**config.mk**
```make
export PLATFORM = ihp-sg13g2
export DESIGN_NAME = csa_accumulator
export DESIGN_NICKNAME = d
export VERILOG_FILES = /design/src/rtl/csa_accumulator.sv
export SDC_FILE = /design/constraint.sdc
export NUM_CORES = 1
export LEC_CHECK = 0
export BUFFER_PORTS_ARGS = -buffer_cell sg13g2_buf_1
export CORE_AREA = 24 24 122 96
export DETAILED_ROUTE_END_ITERATION = 8
export DIE_AREA = 0 0 146 120
export HOLD_SLACK_MARGIN = 0.06
export PLACE_DENSITY_LB_ADDON = 0.08
export REMOVE_ABC_BUFFERS = 1
export SYNTH_ARGS = -nofsm -noshare
export SYNTH_HDL_FRONTEND = slang
export SYNTH_SLANG_ARGS = --single-unit
```
**constraint.sdc**
```tcl
create_clock -name clk -period 0.8 [get_ports clk]
set_input_delay 0.08 -clock clk [delete_from_list [all_inputs] [get_ports clk]]
set_output_delay 0.08 -clock clk [all_outputs]
set_load 0.05 [all_outputs]
```
**src/rtl/csa_accumulator.sv**
```systemverilog
// rtl/csa_accumulator.sv - carry-save accumulator that compresses operand groups to a sum/carry pair
//
// Purpose:
//   Accepts a stream of BITS-wide operands and keeps a redundant sum/carry pair.
//   Each accepted operand costs one 3:2 compression, so there is no carry chain.
//   A group ends when an operand arrives with in_last, or when MAX_OPS operands
//   have been taken. The pair is then presented downstream for a carry-propagate
//   adder: (out_sum + out_carry) mod 2^BITS equals the group total.
//
// Ports:
//   clk        in   1        rising-edge clock
//   rst_n      in   1        asynchronous active-low reset
//   in_valid   in   1        operand valid
//   in_ready   out  1        operand accept (combinational from state and out_ready)
//   in_data    in   BITS     operand
//   in_last    in   1        final operand of a group
//   out_valid  out  1        group result valid
//   out_ready  in   1        downstream adder ready
//   out_sum    out  BITS     carry-save sum vector
//   out_carry  out  BITS     carry-save carry vector, already shifted left
//   out_count  out  CNT_W    operands in the group
//   out_trunc  out  1        group closed by MAX_OPS without in_last

module csa_accumulator #(
  parameter int BITS    = 8,
  parameter int MAX_OPS = 16
) (
  input  logic                             clk,
  input  logic                             rst_n,
  input  logic                             in_valid,
  output logic                             in_ready,
  input  logic [BITS-1:0]                  in_data,
  input  logic                             in_last,
  output logic                             out_valid,
  input  logic                             out_ready,
  output logic [BITS-1:0]                  out_sum,
  output logic [BITS-1:0]                  out_carry,
  output logic [$clog2(MAX_OPS+1)-1:0]     out_count,
  output logic                             out_trunc
);

  localparam int CNT_W = $clog2(MAX_OPS + 1);
  localparam logic [CNT_W-1:0] MAX_CNT = CNT_W'(MAX_OPS);
  localparam logic [CNT_W-1:0] ONE_CNT = CNT_W'(1);

  typedef enum logic [1:0] {
    IDLE  = 2'd0,
    ACCUM = 2'd1,
    HOLD  = 2'd2
  } state_t;

  state_t            r_state;
  logic [BITS-1:0]   r_s;
  logic [BITS-1:0]   r_c;
  logic [CNT_W-1:0]  r_cnt;
  logic              r_out_valid;
  logic              r_trunc;
  // Cleared by reset and set on the first clock edge afterwards, so in_ready
  // stays low until the block has actually been clocked out of reset.
  logic              r_live;

  logic              w_accept;
  logic              w_start;
  logic              w_start_close;
  logic              w_accum_close;
  logic [BITS-1:0]   w_maj;
  logic [BITS-1:0]   w_s_next;
  logic [BITS-1:0]   w_c_next;
  logic [CNT_W-1:0]  w_cnt_inc;

  always_comb begin
    in_ready = 1'b0;
    if (r_live) begin
      case (r_state)
        IDLE:    in_ready = 1'b1;
        ACCUM:   in_ready = 1'b1;
        HOLD:    in_ready = out_ready;
        default: in_ready = 1'b0;
      endcase
    end
  end

  assign w_accept = in_valid && in_ready;

  // In HOLD an accepted operand implies the result transfers on the same edge,
  // so it opens a new group exactly as it would from IDLE.
  assign w_start = w_accept && (r_state != ACCUM);

  // 3:2 compressor: per-bit full adder, majority shifted into the next column.
  // The shift drops the MSB carry-out and leaves bit 0 at zero; with BITS==1
  // the shifted vector is always zero.
  assign w_maj    = (r_s & r_c) | (r_s & in_data) | (r_c & in_data);
  assign w_s_next = r_s ^ r_c ^ in_data;
  assign w_c_next = w_maj << 1;

  assign w_cnt_inc     = r_cnt + ONE_CNT;
  assign w_start_close = in_last || (MAX_OPS == 1);
  assign w_accum_close = in_last || (w_cnt_inc == MAX_CNT);

  always_ff @(posedge clk or negedge rst_n) begin
    if (!rst_n) begin
      r_state     <= IDLE;
      r_s         <= '0;
      r_c         <= '0;
      r_cnt       <= '0;
      r_out_valid <= 1'b0;
      r_trunc     <= 1'b0;
      r_live      <= 1'b0;
    end else begin
      r_live <= 1'b1;
      if (w_start) begin
        r_s   <= in_data;
        r_c   <= '0;
        r_cnt <= ONE_CNT;
        if (w_start_close) begin
          r_state     <= HOLD;
          r_out_valid <= 1'b1;
          r_trunc     <= !in_last;
        end else begin
          r_state     <= ACCUM;
          r_out_valid <= 1'b0;
          r_trunc     <= 1'b0;
        end
      end else if (w_accept) begin
        // Only reachable in ACCUM.
        r_s   <= w_s_next;
        r_c   <= w_c_next;
        r_cnt <= w_cnt_inc;
        if (w_accum_close) begin
          r_state     <= HOLD;
          r_out_valid <= 1'b1;
          r_trunc     <= !in_last;
        end
      end else if ((r_state == HOLD) && out_ready) begin
        r_state     <= IDLE;
        r_out_valid <= 1'b0;
        r_trunc     <= 1'b0;
      end
    end
  end

  // The accumulator registers are not touched while a result is held, so they
  // double as the registered result outputs.
  assign out_valid = r_out_valid;
  assign out_sum   = r_s;
  assign out_carry = r_c;
  assign out_count = r_cnt;
  assign out_trunc = r_trunc;

endmodule

```
==> impl_metrics.xml, run 1 <==
<?xml version="1.0" encoding="UTF-8"?>
<metrics>
  <group name="die">
    <metric name="design.core.area" unit="sq mm">0.006662</metric>
    <metric name="initial_core_util" unit="">0.3881</metric>
    <metric name="die_height" unit="microns">120</metric>
    <metric name="pin_count" unit="">37</metric>
    <metric name="row_count" unit="">18</metric>
    <metric name="dieWidth" unit="microns">146</metric>
    <metric name="floorplan.die_area" unit="sq mm">0.01752</metric>
    <metric name="n_tap_cell" unit="">0</metric>
  </group>
  <group name="critical_path">
    <metric name="ff2ff_setup_slack" unit="ns">-0.14</metric>
    <metric name="required" unit="ns">0.87</metric>
    <metric name="worst_setup_path_end_kind" unit="">flop</metric>
    <metric name="critical_path.startpoint_type" unit="">flop</metric>
    <metric name="worstReg2RegStart" unit="">r_state[0]$_DFFE_PN0P_</metric>
    <metric name="worstRegToRegCells" unit="">6</metric>
    <metric name="path_max_fanout" unit="">4</metric>
    <metric name="worst_r2r_endpoint" unit="">out_count[2]$_DFFE_PN0P_</metric>
    <metric name="setup.worst_path.class" unit="">reg2reg</metric>
    <metric name="timing.critical_path.arrival" unit="ns">1.00</metric>
  </group>
  <group name="clock_tree">
    <metric name="cts-htree-levels" unit="">2</metric>
    <metric name="numCtsBuffers" unit="">5</metric>
    <metric name="clock_tree.root_cell" unit="">sg13g2_buf_4</metric>
    <metric name="tritoncts" unit="">done</metric>
    <metric name="cts.reportedPaths.clkPinSlew" unit="ns">0.05</metric>
    <metric name="clock_path_buffers" unit="">2</metric>
    <metric name="clock_sinks" unit="">24</metric>
    <metric name="insertion_delay" unit="ns">0.19</metric>
    <metric name="postCtsHoldBufs" unit="">0</metric>
  </group>
  <group name="grt">
    <metric name="wire_length_of_the_first_global_routing_pass" unit="microns">9100</metric>
    <metric name="vias_in_the_first_global_route" unit="">1510</metric>
    <metric name="grt-ovfl-total" unit="">0</metric>
    <metric name="largest_net_degree_at_the_start_of_global_routing" unit="">9</metric>
    <metric name="grt_use_total" unit="">0.04662</metric>
    <metric name="initial_antenna_violation_count" unit="">0</metric>
  </group>
  <group name="detailed_routing">
    <metric name="metal3RoutedLength" unit="microns">2840</metric>
    <metric name="route.detailed.wl_per_inst" unit="microns">24.00</metric>
    <metric name="wl_metal2" unit="microns">2968</metric>
    <metric name="finalWirelength" unit="microns">5855</metric>
    <metric name="post_route_drc_violation_count" unit="">0</metric>
    <metric name="vias_per_cell" unit="">5.820</metric>
    <metric name="drt.antenna.violating_nets" unit="">0</metric>
    <metric name="vias" unit="">1420</metric>
    <metric name="drt-pass1-iter-count" unit="">4</metric>
    <metric name="drtIter0Drc" unit="">81</metric>
    <metric name="metal4_wire_len" unit="microns">45</metric>
  </group>
  <group name="placed_design">
    <metric name="pre_cts_ws" unit="ns">-0.1217</metric>
    <metric name="portBuffers" unit="">35</metric>
    <metric name="dpl.hpwl" unit="microns">4419</metric>
    <metric name="place.gp.congestion" unit="">0.4949</metric>
  </group>
  <group name="sta">
    <metric name="max-slew-margin-rel" unit="">0.8951</metric>
    <metric name="fin_crit_sh" unit="">1.170</metric>
    <metric name="rsz0062_at_grt" unit="">yes</metric>
    <metric name="max_slew.worst_pin.slew" unit="ns">0.2630</metric>
    <metric name="final_total_negative_setup_slack" unit="ns">-1.527</metric>
    <metric name="final-max-slew-violation-count" unit="">0</metric>
    <metric name="period_minus_slack" unit="ns">0.9363</metric>
    <metric name="setup_failing_eps_final" unit="">23</metric>
    <metric name="skew" unit="ns">0.006958</metric>
    <metric name="holdWs" unit="ns">0.08706</metric>
    <metric name="timing.fmax" unit="MHz">1068</metric>
    <metric name="final.setup.worst_slack" unit="ns">-0.1363</metric>
    <metric name="drv_fanout" unit="">0</metric>
    <metric name="final_hold_vios" unit="">0</metric>
  </group>
  <group name="power_and_ir_drop">
    <metric name="p_leak" unit="nW">221.9</metric>
    <metric name="ir_drop" unit="mV">17.08</metric>
    <metric name="total_power" unit="mW">5.245</metric>
    <metric name="powerDensity" unit="mW/mm^2">1500</metric>
  </group>
  <group name="logic_synthesis">
    <metric name="postSynthAreaPerCell" unit="sq um">15.67</metric>
    <metric name="synth-compound-area-share" unit="">0.2133</metric>
    <metric name="seq_area_frac_synth" unit="">0.4548</metric>
    <metric name="yosysWarningCount" unit="">1</metric>
    <metric name="synth.mux.area_fraction" unit="">0.04211</metric>
    <metric name="ranking_of_synthesized_cells_by_area" unit="">sg13g2_dfrbpq_1 45%, sg13g2_a21oi_1 8.8%, sg13g2_o21ai_1 7.4%</metric>
    <metric name="ys_types" unit="">28</metric>
    <metric name="syn-cell-area" unit="sq mm">0.002586</metric>
    <metric name="synthDominantAreaCellType" unit="">sg13g2_dfrbpq_1</metric>
    <metric name="dominant_combinational_cell_family_by_area_after_synthesis" unit="">simple AND/OR/NAND/NOR gates</metric>
    <metric name="synth_simple_gate_area_frac" unit="">0.2281</metric>
    <metric name="synth_cells" unit="">165</metric>
    <metric name="yosysTopAreaCellShare" unit="">0.4548</metric>
    <metric name="yosys_register_bits" unit="">24</metric>
    <metric name="post_synth_xor_area_fraction" unit="">0</metric>
  </group>
  <group name="run_status">
    <metric name="run_status" unit="">complete, but fails checks</metric>
    <metric name="failed_checks" unit="">setup timing</metric>
  </group>
  <group name="cells_and_area">
    <metric name="final_layout_size_suffix_gt1_frac" unit="">0.2705</metric>
    <metric name="number_of_filler_cells_placed_in_the_layout" unit="">380</metric>
    <metric name="area.growth.synth_to_final" unit="%">35.23</metric>
    <metric name="antennaDiodeCount" unit="">0</metric>
    <metric name="mostFrequentLayoutCells" unit="">43 x sg13g2_buf_1, 24 x sg13g2_buf_2, 21 x sg13g2_o21ai_1, 21 x sg13g2_dfrbpq_1, 17 x sg13g2_a21oi_1</metric>
    <metric name="final_net_count" unit="">259</metric>
    <metric name="utilization" unit="">0.5248</metric>
    <metric name="mostFrequentLayoutCell" unit="">sg13g2_buf_1</metric>
  </group>
  <group name="worst_hold_path">
    <metric name="hold-path-endpoint" unit="">out_sum[0]$_DFFE_PN0P_</metric>
    <metric name="timing.hold.worst.class" unit="">in2reg</metric>
    <metric name="hold_path_startpoint" unit="">in_data[0]</metric>
    <metric name="hold-path-cell-count" unit="">3</metric>
  </group>
  <group name="run">
    <metric name="max_cap_viols" unit="">0</metric>
  </group>
</metrics>
## cells in the mapped netlist, drive strengths merged
cell / n
or4: 1
nand2b: 9
a21o: 2
nand3b: 6
buf: 8
tielo: 1
a22oi: 2
nor3: 1
nand4: 3
a21oi: 26
o21ai: 21
nand2: 14
nand3: 8
or2: 7
tiehi: 1
and2: 8
mux2: 6
nor2b: 3
dfrbpq: 24
nor2: 4
inv: 5
a221oi: 5
## final cells by class
| cell class | instances | area, sq um | area share |
|---|---|---|---|
| clock buffers | 5 | 72.58 | 0.02076 |
| inverters | 5 | 27.22 | 0.007784 |
| multi-input cells | 126 | 1323 | 0.3783 |
| flip-flops and latches | 24 | 1181 | 0.3378 |
| tie cells | 2 | 14.52 | 0.004152 |
| repair buffers | 82 | 878.2 | 0.2512 |
## sequential cells by signal (all words and copies together) (netlist names)
signal     flops
out_sum        8
out_carry      7
out_count      5
r_state        2
out_trunc      1
r_live         1
## routing by layer
metal	track usage	part of all wire
Metal2	0.1054	0.51
Metal3	0.08358	0.49
Metal4	0	0.0077
Metal5	0	0
## worst max path at each step
stage | start | to | slack [ns]
after global routing | r_state[0]$_DFFE_PN0P_ | out_count[1]$_DFFE_PN0P_ | -0.19
after global placement | out_count[3]$_DFFE_PN0P_ | r_state[0]$_DFFE_PN0P_ | -0.08
after CTS | r_state[0]$_DFFE_PN0P_ | in_ready | -0.10
after floorplan | r_state[1]$_DFFE_PN0P_ | out_sum[7]$_DFFE_PN0P_ | -0.47
after detailed placement | r_state[0]$_DFFE_PN0P_ | out_sum[7]$_DFFE_PN0P_ | -0.12
final | r_state[0]$_DFFE_PN0P_ | out_count[2]$_DFFE_PN0P_ | -0.14
## where the power goes
| group | switching, mW | internal, mW |
|---|---|---|
| sequential | 0.302 | 2.18 |
| combinational | 1.36 | 0.914 |
| clock | 0.264 | 0.231 |
| total | 1.92 | 3.32 |
## through the flow
step | instance area (sq um) | instances
2_1_floorplan | 2468 | 157
3_3_place_gp | 3003 | 220
3_5_place_dp | 3003 | 220
4_1_cts | 3237 | 235
5_1_grt | 3496 | 244
6_report | 3496 | 244
## critical path, stage by stage (launching register included)
cell and delay (ns):
sg13g2_dfrbpq_2 0.20, sg13g2_nand2b_2 0.12, sg13g2_buf_1 0.09, sg13g2_a21o_1 0.14, sg13g2_buf_2 0.09, sg13g2_o21ai_1 0.09
sg13g2_o21ai_1 0.08
## cells by family (layout without fill, tap and decap cells)
group	Yosys count	count (layout)
buf+inv	13	92
simple gates	64	64
flops	24	24
other cells	2	2
compound gates	56	56
mux	6	6
## what timing repair did
action | 4_1_cts | 5_1_grt
resized for setup | 24 | 34
setup buffers | 10 | 9
endpoints found under the setup margin | 29 | 32
pin swaps | 9 | 13
Power figures use the tool's default switching activity.
==> run 2: changes to the inputs <==
Settings changed: PLACE_DENSITY from default to 0.73, PLACE_DENSITY_LB_ADDON 0.08 to default.
==> impl_metrics.xml, run 2 (synthesis gave the netlist of run 1 again) <==
<?xml version="1.0" encoding="UTF-8"?>
<metrics>
  <group name="detailed_routing">
    <metric name="drt-pass1-iter-count" unit="">4</metric>
    <metric name="route.detailed.wl_per_inst" unit="microns">23.83</metric>
    <metric name="drtIter0Drc" unit="">50</metric>
    <metric name="finalWirelength" unit="microns">5744</metric>
    <metric name="drt.antenna.violating_nets" unit="">0</metric>
    <metric name="post_route_drc_violation_count" unit="">0</metric>
    <metric name="vias_per_cell" unit="">5.726</metric>
    <metric name="vias" unit="">1380</metric>
  </group>
  <group name="cells_and_area">
    <metric name="stdcell_area" unit="sq mm">0.003404</metric>
    <metric name="layoutNonFillerInstCount" unit="">241</metric>
    <metric name="antennaDiodeCount" unit="">0</metric>
    <metric name="number_of_filler_cells_placed_in_the_layout" unit="">393</metric>
    <metric name="utilization" unit="">0.5109</metric>
    <metric name="final_net_count" unit="">256</metric>
    <metric name="final_layout_size_suffix_gt1_frac" unit="">0.2448</metric>
    <metric name="mostFrequentLayoutCell" unit="">sg13g2_buf_1</metric>
    <metric name="mostFrequentLayoutCells" unit="">46 x sg13g2_buf_1, 21 x sg13g2_o21ai_1, 21 x sg13g2_dfrbpq_1</metric>
    <metric name="area.growth.synth_to_final" unit="%">31.65</metric>
    <metric name="largest_register_ff_count" unit="">8</metric>
  </group>
  <group name="clock_tree">
    <metric name="cts.reportedPaths.clkPinSlew" unit="ns">0.05</metric>
    <metric name="insertion_delay" unit="ns">0.19</metric>
    <metric name="cts-htree-levels" unit="">2</metric>
    <metric name="tritoncts" unit="">done</metric>
    <metric name="numCtsBuffers" unit="">5</metric>
    <metric name="clock_sinks" unit="">24</metric>
    <metric name="clock_tree.root_cell" unit="">sg13g2_buf_4</metric>
    <metric name="clock_path_buffers" unit="">2</metric>
  </group>
  <group name="grt">
    <metric name="largest_net_degree_at_the_start_of_global_routing" unit="">9</metric>
    <metric name="wire_length_of_the_first_global_routing_pass" unit="microns">9064</metric>
    <metric name="grt-ovfl-total" unit="">0</metric>
    <metric name="grt_use_total" unit="">0.04610</metric>
    <metric name="routing_layer_with_the_top_usage_in_global_route" unit="">Metal2</metric>
    <metric name="global_route_track_usage_on_metal4" unit="">0</metric>
    <metric name="initial_antenna_violation_count" unit="">0</metric>
    <metric name="global_route.usage.metal2" unit="">0.1070</metric>
    <metric name="vias_in_the_first_global_route" unit="">1455</metric>
    <metric name="gr-usage-metal3" unit="">0.08060</metric>
  </group>
  <group name="die">
    <metric name="initial_core_util" unit="">0.3881</metric>
    <metric name="design.core.area" unit="sq mm">0.006662</metric>
    <metric name="floorplan.die_area" unit="sq mm">0.01752</metric>
    <metric name="pin_count" unit="">37</metric>
    <metric name="dieWidth" unit="microns">146</metric>
    <metric name="n_tap_cell" unit="">0</metric>
    <metric name="die_height" unit="microns">120</metric>
    <metric name="row_count" unit="">18</metric>
  </group>
  <group name="run_status">
    <metric name="failed_checks" unit="">setup timing</metric>
    <metric name="run_status" unit="">complete, but fails checks</metric>
  </group>
  <group name="sta">
    <metric name="period_minus_slack" unit="ns">0.9059</metric>
    <metric name="final_hold_vios" unit="">0</metric>
    <metric name="rsz0062_at_grt" unit="">yes</metric>
    <metric name="final-max-slew-violation-count" unit="">0</metric>
    <metric name="skew" unit="ns">0.002078</metric>
    <metric name="drv_fanout" unit="">0</metric>
    <metric name="max-slew-margin-rel" unit="">0.9068</metric>
    <metric name="final.setup.worst_slack" unit="ns">-0.1059</metric>
    <metric name="max_slew.worst_pin.slew" unit="ns">0.2338</metric>
    <metric name="timing.fmax" unit="MHz">1104</metric>
    <metric name="setup_failing_eps_final" unit="">24</metric>
    <metric name="fin_crit_sh" unit="">1.132</metric>
  </group>
  <group name="placed_design">
    <metric name="pre_cts_ws" unit="ns">-0.1318</metric>
    <metric name="dpl_cell_area" unit="sq mm">0.003088</metric>
    <metric name="portBuffers" unit="">35</metric>
    <metric name="dpl.hpwl" unit="microns">4371</metric>
    <metric name="placed_cells_incl_taps" unit="">228</metric>
    <metric name="place.gp.congestion" unit="">0.4952</metric>
  </group>
  <group name="critical_path">
    <metric name="required" unit="ns">0.87</metric>
    <metric name="critical_path.startpoint_type" unit="">flop</metric>
    <metric name="slowest_stage" unit="">sg13g2_dfrbpq_2</metric>
    <metric name="timing.critical_path.arrival" unit="ns">0.98</metric>
    <metric name="ff2ff_setup_slack" unit="ns">-0.11</metric>
    <metric name="worstReg2RegStart" unit="">r_state[0]$_DFFE_PN0P_</metric>
    <metric name="worstRegToRegCells" unit="">5</metric>
    <metric name="path_max_fanout" unit="">8</metric>
    <metric name="critPathTopFamily" unit="">compound AO/OA/AOI/OAI gates</metric>
    <metric name="worst_r2r_endpoint" unit="">out_sum[7]$_DFFE_PN0P_</metric>
    <metric name="crit_path_max_cell_delay" unit="ns">0.20</metric>
    <metric name="critical_path.n_buffers_inverters" unit="">1</metric>
    <metric name="setup.worst_path.class" unit="">reg2reg</metric>
    <metric name="worst_setup_path_end_kind" unit="">flop</metric>
    <metric name="path_cells" unit="">nand2b_2, a21oi_2, buf_8, nand3_1, a22oi_1</metric>
  </group>
  <group name="worst_hold_path">
    <metric name="hold-path-cell-count" unit="">3</metric>
    <metric name="hold_path_startpoint" unit="">in_last</metric>
    <metric name="hold-path-endpoint" unit="">r_state[1]$_DFFE_PN0P_</metric>
    <metric name="timing.hold.worst.class" unit="">in2reg</metric>
  </group>
  <group name="power_and_ir_drop">
    <metric name="ir_drop" unit="mV">13.12</metric>
    <metric name="p_leak" unit="nW">224.0</metric>
    <metric name="powerDensity" unit="mW/mm^2">1526</metric>
    <metric name="total_power" unit="mW">5.196</metric>
  </group>
  <group name="run">
    <metric name="max_cap_viols" unit="">0</metric>
  </group>
</metrics>
==> run 2: cell count changes in the layout (fill, tap and decap cells not counted), sizes merged <==
cell / before / now
buf: 87 / 84
==> run 2: final cells by class <==
class	count	area (sq um)	share of cell area
inverter	5	27.22	0.007996
sequential	24	1181	0.3470
multi-input combinational	126	1317	0.3870
clock buffer	5	72.58	0.02132
tie	2	14.52	0.004264
timing repair buffer	79	791.1	0.2324
==> run 2: timing repair <==
action                                  in CTS  in global routing
hold endpoints to repair                     0                  0
hold buffers                                 0                  0
gates resized for setup                     26                 20
pin swaps                                   11                  6
setup buffers                                8                  2
endpoints found under the setup margin      29                 37
==> run 2: worst reg2reg max path: cells and delay by family (launching register included) <==
family	cells	stage delay (ns)
buf+inv	1	0.13
flops	1	0.20
compound gates	2	0.24
simple gates	2	0.20
==> run 2: stage by stage <==
step           hold slack, ns  TNS [ns]
6_report              0.09604    -1.963
3_3_place_gp           0.2707    -1.132
2_1_floorplan          0.1770    -7.704
4_1_cts               0.08522    -1.742
3_5_place_dp           0.2793    -1.925
5_1_grt               0.09002    -3.496
==> run 2: power by group <==
part	switching, mW	total (mW)	internal (mW)
combinational	1.32	2.21	0.889
clock	0.266	0.497	0.231
sequential	0.307	2.49	2.18
total	1.90	5.20	3.30
==> run 2: worst max path at each step <==
stage | startpoint | endpoint | depth (start not counted)
5_1_grt | r_state[0]$_DFFE_PN0P_ | out_sum[6]$_DFFE_PN0P_ | 5
6_report | r_state[0]$_DFFE_PN0P_ | out_sum[7]$_DFFE_PN0P_ | 5
3_3_place_gp | r_state[0]$_DFFE_PN0P_ | out_carry[5]$_DFFE_PN0P_ | 6
4_1_cts | r_state[0]$_DFFE_PN0P_ | out_sum[6]$_DFFE_PN0P_ | 5
2_1_floorplan | r_state[1]$_DFFE_PN0P_ | out_sum[7]$_DFFE_PN0P_ | 4
3_5_place_dp | r_state[0]$_DFFE_PN0P_ | out_sum[4]$_DFFE_PN0P_ | 5
==> run 2: layer usage <==
metal	wire [microns]	up-vias
Metal5	0	-
Metal4	95	0
Metal3	2721	17
Metal2	2927	607
Metal1	-	756
==> run 3: changes to the inputs <==
Settings changed: CORE_AREA 24 24 122 96 to 24 24 119 94, DIE_AREA 0 0 146 120 to 0 0 143 118, PLACE_DENSITY 0.73 to 0.77.
==> impl_metrics.xml, run 3 (synthesis gave the netlist of run 1 again) <==
<?xml version="1.0" encoding="UTF-8"?>
<metrics>
  <group name="detailed_routing">
    <metric name="route.detailed.wl_per_inst" unit="microns">24.46</metric>
    <metric name="vias_per_cell" unit="">5.852</metric>
    <metric name="drtIter0Drc" unit="">94</metric>
    <metric name="drt-pass1-iter-count" unit="">5</metric>
    <metric name="vias" unit="">1381</metric>
    <metric name="drt.antenna.violating_nets" unit="">0</metric>
    <metric name="post_route_drc_violation_count" unit="">0</metric>
    <metric name="finalWirelength" unit="microns">5772</metric>
  </group>
  <group name="grt">
    <metric name="global_route_track_usage_on_metal4" unit="">0</metric>
    <metric name="vias_in_the_first_global_route" unit="">1467</metric>
    <metric name="wire_length_of_the_first_global_routing_pass" unit="microns">9151</metric>
    <metric name="gr-usage-metal3" unit="">0.08333</metric>
    <metric name="grt_use_total" unit="">0.04780</metric>
    <metric name="largest_net_degree_at_the_start_of_global_routing" unit="">9</metric>
    <metric name="grt-ovfl-total" unit="">0</metric>
    <metric name="initial_antenna_violation_count" unit="">0</metric>
    <metric name="global_route.usage.metal2" unit="">0.1104</metric>
    <metric name="routing_layer_with_the_top_usage_in_global_route" unit="">Metal2</metric>
  </group>
  <group name="power_and_ir_drop">
    <metric name="p_leak" unit="nW">187.7</metric>
    <metric name="total_power" unit="mW">5.245</metric>
    <metric name="comb_power_share" unit="">0.432</metric>
    <metric name="power.share.clock" unit="">0.093</metric>
    <metric name="powerDensity" unit="mW/mm^2">1525</metric>
    <metric name="intPower" unit="mW">3.328</metric>
    <metric name="power.share.sequential" unit="">0.475</metric>
    <metric name="p_switching" unit="mW">1.917</metric>
    <metric name="power.switching_fraction" unit="">0.3655</metric>
    <metric name="ir_drop" unit="mV">10.10</metric>
  </group>
  <group name="die">
    <metric name="n_tap_cell" unit="">0</metric>
    <metric name="dieWidth" unit="microns">143</metric>
    <metric name="die_height" unit="microns">118</metric>
    <metric name="design.core.area" unit="sq mm">0.006076</metric>
    <metric name="pin_count" unit="">37</metric>
    <metric name="row_count" unit="">17</metric>
    <metric name="floorplan.die_area" unit="sq mm">0.01687</metric>
    <metric name="initial_core_util" unit="">0.4255</metric>
  </group>
  <group name="run">
    <metric name="max_cap_viols" unit="">0</metric>
  </group>
  <group name="sta">
    <metric name="timing.fmax" unit="MHz">1104</metric>
    <metric name="final-max-slew-violation-count" unit="">0</metric>
    <metric name="holdWs" unit="ns">0.08666</metric>
    <metric name="max-slew-margin-rel" unit="">0.9119</metric>
    <metric name="skew" unit="ns">0.001195</metric>
    <metric name="final.setup.worst_slack" unit="ns">-0.1057</metric>
    <metric name="fin_crit_sh" unit="">1.132</metric>
    <metric name="drv_fanout" unit="">0</metric>
    <metric name="rsz0062_at_grt" unit="">yes</metric>
    <metric name="setup_failing_eps_final" unit="">24</metric>
    <metric name="period_minus_slack" unit="ns">0.9057</metric>
    <metric name="final_hold_vios" unit="">0</metric>
    <metric name="max_slew.worst_pin.slew" unit="ns">0.2209</metric>
  </group>
  <group name="cells_and_area">
    <metric name="number_of_filler_cells_placed_in_the_layout" unit="">341</metric>
    <metric name="antennaDiodeCount" unit="">0</metric>
    <metric name="multi_input_gate_area" unit="sq mm">0.001343</metric>
    <metric name="final_net_count" unit="">251</metric>
    <metric name="mostFrequentLayoutCells" unit="">34 x sg13g2_buf_1, 25 x sg13g2_buf_2, 21 x sg13g2_o21ai_1, 21 x sg13g2_dfrbpq_1, 14 x sg13g2_a21oi_1</metric>
    <metric name="seqCellArea" unit="sq mm">0.001181</metric>
    <metric name="final_layout_size_suffix_gt1_frac" unit="">0.2966</metric>
    <metric name="mostFrequentLayoutCell" unit="">sg13g2_buf_1</metric>
    <metric name="largest_register_ff_count" unit="">8</metric>
    <metric name="area.growth.synth_to_final" unit="%">32.98</metric>
    <metric name="layoutNonFillerInstCount" unit="">236</metric>
  </group>
  <group name="clock_tree">
    <metric name="numCtsBuffers" unit="">5</metric>
    <metric name="clock_tree.root_cell" unit="">sg13g2_buf_4</metric>
    <metric name="clock_path_buffers" unit="">2</metric>
    <metric name="tritoncts" unit="">done</metric>
    <metric name="insertion_delay" unit="ns">0.19</metric>
    <metric name="cts-htree-levels" unit="">2</metric>
    <metric name="cts.reportedPaths.clkPinSlew" unit="ns">0.04</metric>
    <metric name="clock_sinks" unit="">24</metric>
  </group>
  <group name="run_status">
    <metric name="failed_checks" unit="">setup timing</metric>
    <metric name="run_status" unit="">complete, but fails checks</metric>
  </group>
  <group name="critical_path">
    <metric name="worst_setup_path_end_kind" unit="">flop</metric>
    <metric name="critical_path.startpoint_type" unit="">flop</metric>
    <metric name="setup.worst_path.class" unit="">reg2reg</metric>
    <metric name="path_max_fanout" unit="">4</metric>
    <metric name="timing.critical_path.arrival" unit="ns">0.96</metric>
    <metric name="required" unit="ns">0.86</metric>
  </group>
  <group name="placed_design">
    <metric name="portBuffers" unit="">35</metric>
    <metric name="dpl.hpwl" unit="microns">4309</metric>
    <metric name="place.gp.congestion" unit="">0.4869</metric>
    <metric name="placed_cells_incl_taps" unit="">222</metric>
  </group>
  <group name="worst_hold_path">
    <metric name="timing.hold.worst.class" unit="">in2reg</metric>
  </group>
</metrics>
## run 3: path summary, 6_finish.rpt
check                           slack (ns)                endpoint                   start  depth (start not counted)
worst min-delay path                  0.09  out_sum[0]$_DFFE_PN0P_              in_data[0]                          3
min in group asynchronous             0.16        r_live$_DFF_PN0_                   rst_n                          2
max in group asynchronous             0.41  out_sum[4]$_DFFE_PN0P_                   rst_n                          3
worst max register to register       -0.11  out_sum[6]$_DFFE_PN0P_  r_state[0]$_DFFE_PN0P_                          6
worst min register to register        0.29   out_trunc$_DFFE_PN0P_   out_trunc$_DFFE_PN0P_                          2
worst max-delay path                 -0.11  out_sum[6]$_DFFE_PN0P_  r_state[0]$_DFFE_PN0P_                          6
## run 3: stage by stage
step,utilization,cell area [sq um],setup slack (ns),setup TNS (ns)
3_5_place_dp,0.4939,3001,-0.1418,-1.544
3_3_place_gp,0.4939,3001,-0.05228,-0.5511
2_1_floorplan,-,2468,-0.4697,-7.704
5_1_grt,0.5658,3438,-0.1498,-2.439
6_report,0.5658,3438,-0.1057,-1.273
4_1_cts,0.5345,3248,-0.09058,-1.258
## run 3: timing repair
action / in CTS / in global routing
hold buffers: 0 / 0
setup buffers: 5 / 5
resized for setup: 33 / 32
hold endpoints to repair: 0 / 0
pin swaps: 8 / 15
setup endpoints to repair: 29 / 38
## run 3: layout make-up
class / instances / area share
clock buffers: 5 / 0.02111
inverters: 5 / 0.007916
multi-input cells: 126 / 0.3905
flip-flops and latches: 24 / 0.3435
tie cells: 2 / 0.004222
repair buffers: 74 / 0.2327
## run 3: worst max-delay path, cell delays in order (launching register included)
cell and delay, ns:
sg13g2_dfrbpq_2 0.19, sg13g2_nand2b_2 0.12, sg13g2_a21oi_2 0.12, sg13g2_buf_8 0.11, sg13g2_buf_2 0.09, sg13g2_a21oi_2 0.05
sg13g2_a221oi_1 0.08
## run 3: per-layer routing
layer	wire length (microns)	vias up
Metal1	-	744
Metal2	2949	625
Metal3	2768	12
Metal4	53	0
Metal5	0	-
## run 3: power by group through the flow
| stage | Sequential (mW) | Combinational [mW] | Clock (mW) |
|---|---|---|---|
| after CTS | 2.47 | 2.09 | 0.511 |
| after detailed placement | 2.48 | 1.90 | 0 |
| final | 2.49 | 2.27 | 0.489 |
| after global placement | 2.46 | 1.87 | 0 |
| after global routing | 2.54 | 2.45 | 0.565 |
| after floorplan | 3.10 | 0.643 | 0 |
